## config.mk

```make
export PLATFORM = asap7
export DESIGN_NAME = decoder_rr_arbiter
export DESIGN_NICKNAME = d
export VERILOG_FILES = /design/src/rtl/decoder_rr_arbiter_pkg.sv /design/src/rtl/decoder_rr_arbiter_decoder_3_8.sv /design/src/rtl/decoder_rr_arbiter.sv
export SDC_FILE = /design/constraint.sdc
export NUM_CORES = 1
export LEC_CHECK = 0
export ABC_AREA = 1
export BUFFER_PORTS_ARGS = -buffer_cell BUFx2_ASAP7_75t_R
export CORE_MARGIN = 1
export CORE_UTILIZATION = 30
export CORNER = BC
export DETAILED_ROUTE_END_ITERATION = 12
export MAX_ROUTING_LAYER = M5
export SLEW_MARGIN = 20
export SYNTH_ARGS = -nofsm -noshare
export SYNTH_HDL_FRONTEND = slang
export SYNTH_SLANG_ARGS = --single-unit
```

## constraint.sdc

```tcl
# times in ps, capacitances in fF
create_clock -name clka -period 280 [get_ports clka]
set_input_delay 42 -clock clka [delete_from_list [all_inputs] [get_ports clka]]
set_output_delay 42 -clock clka [all_outputs]
set_load 1 [all_outputs]
```

## src/rtl/decoder_rr_arbiter_pkg.sv

```systemverilog
// Shared types and constants for the round-robin arbiter that drives a 3-to-8 decoder.
package decoder_rr_arbiter_pkg;

    localparam int N_REQ = 8;
    localparam int IDX_W = 3;

    typedef enum logic {
        IDLE  = 1'b0,
        GRANT = 1'b1
    } state_t;

    // Round-robin pick: the first set request searching upward from last_id+1, wrapping 7 -> 0.
    // Result is {found, index}.
    function automatic logic [IDX_W:0] rr_pick(input logic [N_REQ-1:0] req,
                                               input logic [IDX_W-1:0] last_id);
        logic [IDX_W:0]   res;
        logic [IDX_W-1:0] idx;
        res = '0;
        // Walk from the farthest candidate back to the nearest so the nearest wins.
        for (int i = N_REQ; i >= 1; i--) begin
            idx = last_id + IDX_W'(i);
            if (req[idx]) res = {1'b1, idx};
        end
        return res;
    endfunction

endpackage

```

## src/rtl/decoder_rr_arbiter_decoder_3_8.sv

```systemverilog
// Existing 3-to-8 decoder with enable; the arbiter's one-hot grant comes only from here.
module decoder_3_8 (
    input  logic       E,
    input  logic [2:0] In,
    output logic [7:0] Out
);

    // One-hot decode of In when enabled, all zeros otherwise.
    always_comb begin
        Out = 8'b0;
        if (E) Out = 8'b1 << In;
    end

endmodule

```

## src/rtl/decoder_rr_arbiter.sv

```systemverilog
// Round-robin arbiter for 8 requesters; the grant is produced by a 3-to-8 decoder
// fed from registered enable/select. One dead cycle separates consecutive grants.
// Optional macro ARB_TIMEOUT_EN: force release after MAX_TENURE grant cycles when
// another requester is waiting.
//
//  state | meaning
//  IDLE  | no grant; pick the round-robin winner from req
//  GRANT | decoder enabled for gnt_id until its request drops (or tenure expires)
module decoder_rr_arbiter
    import decoder_rr_arbiter_pkg::*;
#(
    parameter int MAX_TENURE = 15,
    parameter int TEN_W      = 8
) (
    input  logic             clka,
    input  logic             rst_n,
    input  logic [N_REQ-1:0] req,
    output logic             dec_e,
    output logic [IDX_W-1:0] dec_in,
    output logic [N_REQ-1:0] gnt,
    output logic             gnt_valid,
    output logic [IDX_W-1:0] gnt_id
);

    if (MAX_TENURE < 1 || MAX_TENURE > 255 || MAX_TENURE >= (1 << TEN_W)) begin : g_bad_cfg
        $error("decoder_rr_arbiter: MAX_TENURE must be 1..255 and fit in TEN_W bits");
    end

    state_t           state_q, state_d;
    logic             dec_e_q, dec_e_d;
    logic [IDX_W-1:0] gnt_id_q, gnt_id_d;
    logic [IDX_W-1:0] last_id_q, last_id_d;
    logic [IDX_W:0]   pick;
    logic             timeout;

    assign pick = rr_pick(req, last_id_q);

`ifdef ARB_TIMEOUT_EN
    localparam logic [TEN_W-1:0] TEN_MAX = TEN_W'(MAX_TENURE);

    logic [TEN_W-1:0] tenure_q, tenure_d, tenure_inc;
    logic             others_req;

    assign tenure_inc = (tenure_q == TEN_MAX) ? TEN_MAX : tenure_q + 1'b1;
    // gnt is the current grantee's one-hot, so masking with it leaves only waiting requesters.
    assign others_req = |(req & ~gnt);
    // Release on the cycle whose count brings tenure to MAX_TENURE, if someone else is waiting.
    assign timeout    = (state_q == GRANT) && (tenure_inc == TEN_MAX) && others_req;

    // Tenure is held at zero outside GRANT so it starts cleared on every grant entry.
    always_comb begin
        tenure_d = '0;
        if (state_q == GRANT) tenure_d = tenure_inc;
    end

    // Tenure counter register.
    always_ff @(posedge clka) begin
        if (!rst_n) tenure_q <= '0;
        else        tenure_q <= tenure_d;
    end
`else
    assign timeout = 1'b0;
`endif

    // Next-state and registered-output computation.
    always_comb begin
        state_d   = state_q;
        dec_e_d   = dec_e_q;
        gnt_id_d  = gnt_id_q;
        last_id_d = last_id_q;
        case (state_q)
            IDLE: begin
                dec_e_d = 1'b0;
                if (pick[IDX_W]) begin
                    state_d  = GRANT;
                    dec_e_d  = 1'b1;
                    gnt_id_d = pick[IDX_W-1:0];
                end
            end
            GRANT: begin
                if (!req[gnt_id_q] || timeout) begin
                    state_d   = IDLE;
                    dec_e_d   = 1'b0;
                    last_id_d = gnt_id_q;
                end
            end
        endcase
    end

    // State and control registers; last_id resets to 7 so requester 0 has first priority.
    always_ff @(posedge clka) begin
        if (!rst_n) begin
            state_q   <= IDLE;
            dec_e_q   <= 1'b0;
            gnt_id_q  <= '0;
            last_id_q <= IDX_W'(N_REQ - 1);
        end else begin
            state_q   <= state_d;
            dec_e_q   <= dec_e_d;
            gnt_id_q  <= gnt_id_d;
            last_id_q <= last_id_d;
        end
    end

    assign dec_e     = dec_e_q;
    assign dec_in    = gnt_id_q;
    assign gnt_valid = dec_e_q;
    assign gnt_id    = gnt_id_q;

    decoder_3_8 u_dec (
        .E   (dec_e),
        .In  (dec_in),
        .Out (gnt)
    );

endmodule

```

==> flow_summary.json, run 1 <==
{
  "ys_types": 24,
  "worstRegToRegCells": 13,
  "startpoint_type": "flop",
  "reg2reg_from": "last_id_q[0]",
  "std_cell_rows": 30,
  "wl_per_cell_um": 1.482,
  "grt_pass1_vias": 1526,
  "die_area_um2": 105.0,
  "cp_top_family": "simple AND/OR/NAND/NOR gates",
  "synth_fp_nets": 214,
  "final_core_util": 0.3507,
  "start_util": 0.3068,
  "finalSetupViolCount": 0,
  "worst_hold_slack_ps": 28.91,
  "fmax_mhz": 3965,
  "p_leak_nw": 13.72,
  "synth_area_um2": 20.40,
  "placed_cells": 279,
  "power_mw": 0.8538,
  "clock_latency_ps": 29,
  "diodes": 0,
  "numCtsBuffers": 3,
  "cts_setup_buffers": 0,
  "final_cell_mix": "NAND2x1, BUFx2, INVx1",
  "cp-endpoint": "dec_in[1]",
  "crit_buf_inv": 3,
  "cts_resized": 0,
  "final_antenna_net_count": 0,
  "placed_area_um2": 23.09,
  "cts.hold.buffers_added": 0,
  "avgSynthCellArea_um2": 0.09999,
  "finalHoldViolCount": 0,
  "synth_top_area_share": 0.1801,
  "io_pins": 26,
  "worst_slack_ps": 27.79,
  "layout_commonest_cell": "NAND2x1",
  "drc_errors": 0,
  "holdCritPathClass": "in2reg",
  "rrSetupSlack_ps": 28,
  "gr-usage-all-layers": 0.06832,
  "die_w_um": 10.25,
  "power.density_mw_per_mm2": 36620,
  "finalInstanceArea_um2": 23.31,
  "rr_endpoint": "dec_in[1]",
  "cpPeakStageDelay_ps": 39,
  "startpoint": "last_id_q[0]",
  "slew_viol_final": 0,
  "core_area_um2": 66.48,
  "ys_seq_area_frac": 0.1144,
  "period_share": 0.9007,
  "grt_max_degree": 18,
  "first_iter_violations": 12,
  "cts_tree": "done",
  "synth_top_area_cell": "NAND2x1",
  "slew_headroom": 0.8111,
  "chipHeight_um": 10.25,
  "grt_pass1_wl_um": 694,
  "critPathKind": "reg2reg",
  "port_buffers": 25,
  "ys_ff_latch": 8,
  "setup_tns_ps": 0,
  "yosysWarnings": 1,
  "num_vias": 1622,
  "areaGrowthSynthToFinish_pct": 14.30,
  "cap_violations": 0,
  "viasPerCell": 5.752,
  "end_kind": "flop",
  "gp_congestion": 0.5859,
  "arrival_ps": 271,
  "path_max_fanout": 17,
  "rsz0062_at_grt": "no",
  "ys_top_cells_by_area": "NAND2x1, AOI21x1, DFFHQNx1",
  "ir_worst_vdd_mv": 5.567,
  "cts_num_sinks": 8,
  "nets": 234,
  "drt-pass1-iter-count": 2,
  "drive_above_1_share": 0.2432,
  "critPathSlowestCell": "DFFHQNx1",
  "clkTransAtPathRegs_ps": 14,
  "status": "finished clean",
  "cp.required_ps": 299,
  "wl_um": 418,
  "path_cells": "BUFx6f > INVx5 > NAND2x1 > NAND2x1 > NOR2x1 > NOR2x1 > NOR2x1 > NOR2x2 > AND3x1 > AOI21x1 > INVx2 > AO21x1 > AOI21x1",
  "netlist_instances": 204,
  "worst-path-stages": 13,
  "cts_max_path_buffers": 2,
  "finalNonFillerCells": 282,
  "tightest_slew_ps": 60.46,
  "dp_slack_ps": 25.21,
  "dp_hpwl_um": 366.9,
  "grt-ovfl-total": 0,
  "skew_ps": 2.399,
  "cts_max_level": 1,
  "cp_common_cell": "NOR2x1",
  "min_period_ps": 252.2,
  "root_buffer": "BUFx2"
}
sequential cells by signal, indices dropped and copies added, names as in the netlist:
name	count
dec_e	1
dec_in	3
state_q	1
last_id_q	3
report_power, final:
part	switching (mW)	internal, mW	total [mW]
registers	0.0319	0.0721	0.104
logic	0.438	0.281	0.719
clock network	0.0163	0.0144	0.0307
total	0.486	0.368	0.854
worst register-to-register path: cells and delay by family (launching register included):
kind | cells | stage delay [ps]
compound gates | 3 | 49
buf+inv | 3 | 57
simple gates | 7 | 97
flops | 1 | 39
final cells by class:
type                       count  area, um^2
sequential                     8       2.333
timing repair buffer          27       2.056
inverter                      31       1.458
tap                           60       1.750
fill                         333       43.17
multi-input combinational    153       15.50
clock buffer                   3      0.2187
Yosys cell counts (all sizes together):
master and n:
AND3 6, OR4 1, AOI221 1, OA21 2
AOI21 22, BUF 12, NAND2 42, XOR2 3
AND2 11, INV 31, NAND3 3, OAI21 16
AO221 1, AND5 1, XNOR2 2, AO21 17
DFFHQN 8, NOR2 25
layer usage:
layer / wire length (um) / global-route usage
M6: 0 / -
M2: 167 / 0.1224
M5: 16 / 0.01043
M4: 29 / 0.01683
M7: 0 / -
M3: 203 / 0.1039
how the worst min path moves through the flow:
stage	end	start	cells past startpoint	slack, ps
2_1_floorplan	state_q	rst_n	2	40
3_3_place_gp	dec_e	state_q	1	48
3_5_place_dp	dec_e	state_q	1	48
4_1_cts	state_q	rst_n	3	29
5_1_grt	state_q	rst_n	3	28
6_report	state_q	rst_n	3	29
logic make-up (layout without fill, tap and decap cells):
family	count (synthesis)	in the layout	synth area share
compound gates	59	59	0.3174
xor+xnor	5	5	0.03931
buf+inv	43	61	0.1258
flops	8	8	0.1144
simple gates	89	89	0.4031
(Power assumes the default switching activity.)
==> run 2, diff against run 1 <==
--- a/config.mk
+++ b/config.mk
@@ -7,11 +7,15 @@
 export LEC_CHECK = 0
 export ABC_AREA = 1
 export BUFFER_PORTS_ARGS = -buffer_cell BUFx2_ASAP7_75t_R
+export CELL_PAD_IN_SITES_DETAIL_PLACEMENT = 1
+export CELL_PAD_IN_SITES_GLOBAL_PLACEMENT = 1
 export CORE_MARGIN = 1
 export CORE_UTILIZATION = 30
 export CORNER = BC
+export CTS_CLUSTER_SIZE = 10
 export DETAILED_ROUTE_END_ITERATION = 12
 export MAX_ROUTING_LAYER = M5
+export PLACE_DENSITY_LB_ADDON = 0.1
 export SLEW_MARGIN = 20
 export SYNTH_ARGS = -nofsm -noshare
 export SYNTH_HDL_FRONTEND = slang
==> run 2 against run 1 <==
  * Setup slack worse by 1.7 ps
  * Highest routed layer unchanged
  * Global-route usage is 1.1 points higher
  * Critical endpoint unchanged
  * Sequential share of layout area did not move
  * Clock power is 2% lower
  * Utilization stayed put
  * Wire length rose by 16%
  * Maximum frequency fell by 0.67%
  * Sequential power about the same
  * Cell area unchanged
  * Register-to-register slack got worse by 2 ps
==> flow_summary.json, run 2 (synthesis gave the netlist of run 1 again) <==
{
  "clkTransAtPathRegs_ps": 12,
  "grt_max_degree": 18,
  "setup_tns_ps": 0,
  "placed_area_um2": 23.09,
  "grt-ovfl-total": 0,
  "cpPeakStageDelay_ps": 62,
  "cp_top_family": "compound AO/OA/AOI/OAI gates",
  "rsz0062_at_grt": "no",
  "first_iter_violations": 9,
  "numCtsBuffers": 3,
  "cp_common_cell": "AOI21x1",
  "die_area_um2": 105.0,
  "power_switching_mw": 0.4939,
  "core_area_um2": 66.48,
  "dp_hpwl_um": 425.3,
  "num_vias": 1631,
  "end_kind": "flop",
  "cts_tree": "done",
  "drc_errors": 0,
  "cts_num_sinks": 8,
  "tightest_slew_ps": 64.89,
  "clkPwrFrac": 0.035,
  "final_cell_mix": "NAND2x1, BUFx2, INVx1",
  "layout_commonest_cell": "NAND2x1",
  "startpoint_type": "flop",
  "viasPerCell": 5.784,
  "slew_viol_final": 0,
  "status": "finished clean",
  "fmax_mhz": 3938,
  "rrSetupSlack_ps": 26,
  "holdCritPathClass": "in2reg",
  "diodes": 0,
  "arrival_ps": 274,
  "drt-pass1-iter-count": 3,
  "combinationalPowerShare": 0.845,
  "drive_above_1_share": 0.2432,
  "grt_pass1_vias": 1572,
  "root_buffer": "BUFx2",
  "cts.hold.buffers_added": 0,
  "power.density_mw_per_mm2": 36970,
  "ir_worst_vdd_mv": 4.209,
  "fill_cells": 461,
  "path_cells": "XNOR2x2 > AOI21x1 > OAI21x1 > AND2x4 > AND3x1 > AOI21x1 > INVx2 > AO21x1 > AOI21x1",
  "finalNonFillerCells": 282,
  "areaGrowthSynthToFinish_pct": 14.30,
  "gp_congestion": 0.5646,
  "final_core_util": 0.3507,
  "cap_violations": 0,
  "wl_per_cell_um": 1.713,
  "critPathSlowestCell": "DFFHQNx1",
  "critPathKind": "reg2reg",
  "wl_um": 483,
  "cts_max_path_buffers": 2,
  "min_period_ps": 253.9,
  "gr-usage-all-layers": 0.07902,
  "finalInstanceArea_um2": 23.31,
  "p_leak_nw": 13.72,
  "skew_ps": 1.241,
  "internal_power_mw": 0.3679,
  "grt_pass1_wl_um": 787,
  "port_buffers": 25,
  "cts_resized": 0,
  "placed_cells": 279,
  "clock_latency_ps": 28,
  "die_w_um": 10.25,
  "chipHeight_um": 10.25,
  "period_share": 0.9068,
  "finalHoldViolCount": 0,
  "switching_share": 0.5731,
  "cp.required_ps": 300,
  "cts_setup_buffers": 0,
  "std_cell_rows": 30,
  "seq_power_share": 0.120,
  "path_max_fanout": 8,
  "start_util": 0.3068,
  "finalSetupViolCount": 0,
  "cts_max_level": 1,
  "crit_buf_inv": 1,
  "nets": 234,
  "slew_headroom": 0.7972,
  "io_pins": 26,
  "final_antenna_net_count": 0
}
-- run 2: cell counts in the layout (fill, tap and decap cells not counted) --
Identical to the previous run, type by type.
-- run 2: worst paths after layout --
check               startpoint        end  cells after the start
setup / recovery  last_id_q[1]  dec_in[1]                      9
hold / removal           rst_n    state_q                      3
setup reg to reg  last_id_q[1]  dec_in[1]                      9
hold reg to reg        state_q      dec_e                      1
-- run 2: cell type report --
type                            instances  area (um^2)  share of cell area
Multi-Input combinational cell        153        15.50              0.6648
Tap cell                               60        1.750             0.07505
Timing Repair Buffer                   27        2.056             0.08818
Inverter                               31        1.458             0.06254
Sequential cell                         8        2.333              0.1001
Clock buffer                            3       0.2187            0.009381
-- run 2: routing by layer --
| layer | wire [um] | GRT usage | share of wire |
|---|---|---|---|
| M6 | 0 | - | 0 |
| M3 | 245 | 0.1324 | 0.51 |
| M5 | 8 | 0.007506 | 0.017 |
| M2 | 205 | 0.1372 | 0.42 |
| M4 | 24 | 0.01282 | 0.050 |
| M7 | 0 | - | 0 |
-- run 2: tightest hold or removal path, cell delays in order --
cell and delay [ps]:
BUFx2 15, OAI21x1 7, INVx2 5
-- run 2: per-stage QoR --
step	total power [mW]	setup WS, ps	hold WS [ps]
floorplan	0.7681	51.56	40.42
global placement	0.8469	19.47	48.23
detailed placement	0.8421	23.29	47.43
CTS	0.8726	26.22	29.32
global route	0.9080	15.44	29.83
finish	0.8618	26.09	29.12
-- run 2: power groups by stage --
stage          logic [mW]  clock network, mW  registers [mW]
4_1_cts             0.738             0.0303           0.104
6_report            0.728             0.0300           0.103
3_3_place_gp        0.740                  0           0.107
3_5_place_dp        0.737                  0           0.105
2_1_floorplan       0.689                  0          0.0788
5_1_grt             0.771             0.0313           0.106
==> run 3, diff against run 2 <==
--- a/config.mk
+++ b/config.mk
@@ -10,8 +10,9 @@
 export CELL_PAD_IN_SITES_DETAIL_PLACEMENT = 1
 export CELL_PAD_IN_SITES_GLOBAL_PLACEMENT = 1
 export CORE_MARGIN = 1
-export CORE_UTILIZATION = 30
+export CORE_UTILIZATION = 43
 export CORNER = BC
+export CTS_BUF_LIST = BUFx16f_ASAP7_75t_R
 export CTS_CLUSTER_SIZE = 10
 export DETAILED_ROUTE_END_ITERATION = 12
 export MAX_ROUTING_LAYER = M5
==> run 3 against run 2 <==
  * Clock skew decreased by 0.49 ps
  * Power increased by 11%
  * Largest cell class unchanged
  * Flip-flop and latch count unchanged
==> flow_summary.json, run 3 (synthesis gave the netlist of run 1 again) <==
{
  "slew_headroom": 0.8061,
  "root_buffer": "BUFx16f",
  "clkTransAtPathRegs_ps": 6,
  "finalHoldViolCount": 0,
  "critPathKind": "reg2reg",
  "port_buffers": 25,
  "diodes": 0,
  "status": "finished clean",
  "core_area_um2": 46.29,
  "grt_max_degree": 18,
  "wl_per_cell_um": 1.743,
  "startpoint_type": "flop",
  "fmax_mhz": 3962,
  "rsz0062_at_grt": "no",
  "rrSetupSlack_ps": 28,
  "drt-pass1-iter-count": 2,
  "die_w_um": 8.887,
  "grt-ovfl-total": 0,
  "skew_ps": 0.7530,
  "hp-start": "rst_n",
  "chipHeight_um": 8.887,
  "drc_errors": 0,
  "finalSetupViolCount": 0,
  "finalInstanceArea_um2": 23.77,
  "cts_num_sinks": 8,
  "startpoint": "last_id_q[1]",
  "placed_area_um2": 22.80,
  "cts_setup_buffers": 0,
  "clock_latency_ps": 27,
  "end_kind": "flop",
  "hold_end": "state_q",
  "worstRegToRegCells": 9,
  "gp_congestion": 0.5685,
  "power.density_mw_per_mm2": 40190,
  "gr-usage-all-layers": 0.1013,
  "tightest_slew_ps": 62.05,
  "holdPathStages": 3,
  "viasPerCell": 5.989,
  "final_cell_mix": "NAND2x1, INVx1, BUFx2",
  "grt_pass1_wl_um": 767,
  "reg2reg_from": "last_id_q[1]",
  "dp_hpwl_um": 430.9,
  "final_antenna_net_count": 0,
  "rr_endpoint": "dec_in[1]",
  "drive_above_1_share": 0.2432,
  "period_share": 0.9013,
  "p_leak_nw": 14.57,
  "slew_viol_final": 0,
  "std_cell_rows": 25,
  "cts.hold.buffers_added": 0,
  "min_period_ps": 252.4,
  "layout_commonest_cell": "NAND2x1",
  "num_vias": 1629,
  "wl_um": 474,
  "nets": 234,
  "cts_max_path_buffers": 2,
  "numCtsBuffers": 3,
  "ir_worst_vdd_mv": 5.070,
  "cp.required_ps": 295,
  "die_area_um2": 78.98,
  "grt_pass1_vias": 1659,
  "areaGrowthSynthToFinish_pct": 16.51,
  "cts_resized": 0,
  "cap_violations": 0,
  "path_max_fanout": 7,
  "io_pins": 26,
  "start_util": 0.4406,
  "holdCritPathClass": "in2reg",
  "cts_max_level": 1,
  "first_iter_violations": 19,
  "cts_tree": "done",
  "setup_tns_ps": 0,
  "arrival_ps": 268,
  "power_mw": 0.9551
}
-- run 3: cell types whose count changed in the layout (fill, tap and decap cells not counted) --
| cell | before | now |
|---|---|---|
| BUFx2 | 28 | 25 |
| BUFx16f | 0 | 3 |
-- run 3: where the power goes --
group / internal (mW) / switching [mW] / total (mW)
Clock: 0.0973 / 0.0241 / 0.121
Combinational: 0.281 / 0.449 / 0.730
Sequential: 0.0729 / 0.0307 / 0.104
-- run 3: worst max path at each step --
| stage | to | slack (ps) | cells past startpoint |
|---|---|---|---|
| floorplan | dec_in[0] | 52 | 10 |
| global placement | dec_in[1] | 26 | 12 |
| detailed placement | dec_in[1] | 27 | 10 |
| CTS | dec_in[1] | 28 | 9 |
| global route | dec_in[1] | 18 | 12 |
| finish | dec_in[1] | 28 | 9 |
-- run 3: layer usage --
layer | wire length, um | global-route usage
M2 | 188 | 0.1585
M3 | 257 | 0.1784
M4 | 15 | 0.01057
M5 | 13 | 0.02436
M6 | 0 | -
M7 | 0 | -
-- run 3: layout make-up --
| class | count | area [um^2] |
|---|---|---|
| clock buffer | 3 | 0.9623 |
| fill | 369 | 22.53 |
| inverter | 31 | 1.458 |
| multi-input combinational | 153 | 15.50 |
| sequential | 8 | 2.333 |
| tap | 50 | 1.458 |
| timing repair buffer | 27 | 2.056 |
-- run 3: critical path, stage by stage, from the launching register on --
cell and delay (ps):
DFFHQNx1 58, XNOR2x2 46, AOI21x1 19, OAI21x1 16, AND2x4 21, AND3x1 13
AOI21x1 20, INVx2 13, AO21x1 20, AOI21x1 10
-- run 3: through the flow --
step	hold slack, ps	util	setup slack, ps	std cells
after global placement	47.32	0.4926	26.43	269
after floorplan	40.42	-	51.56	204
final	32.96	0.5134	27.63	272
after global routing	32.88	0.5134	18.37	272
after CTS	32.03	0.5134	28.45	272
after detailed placement	47.61	0.4926	26.60	269
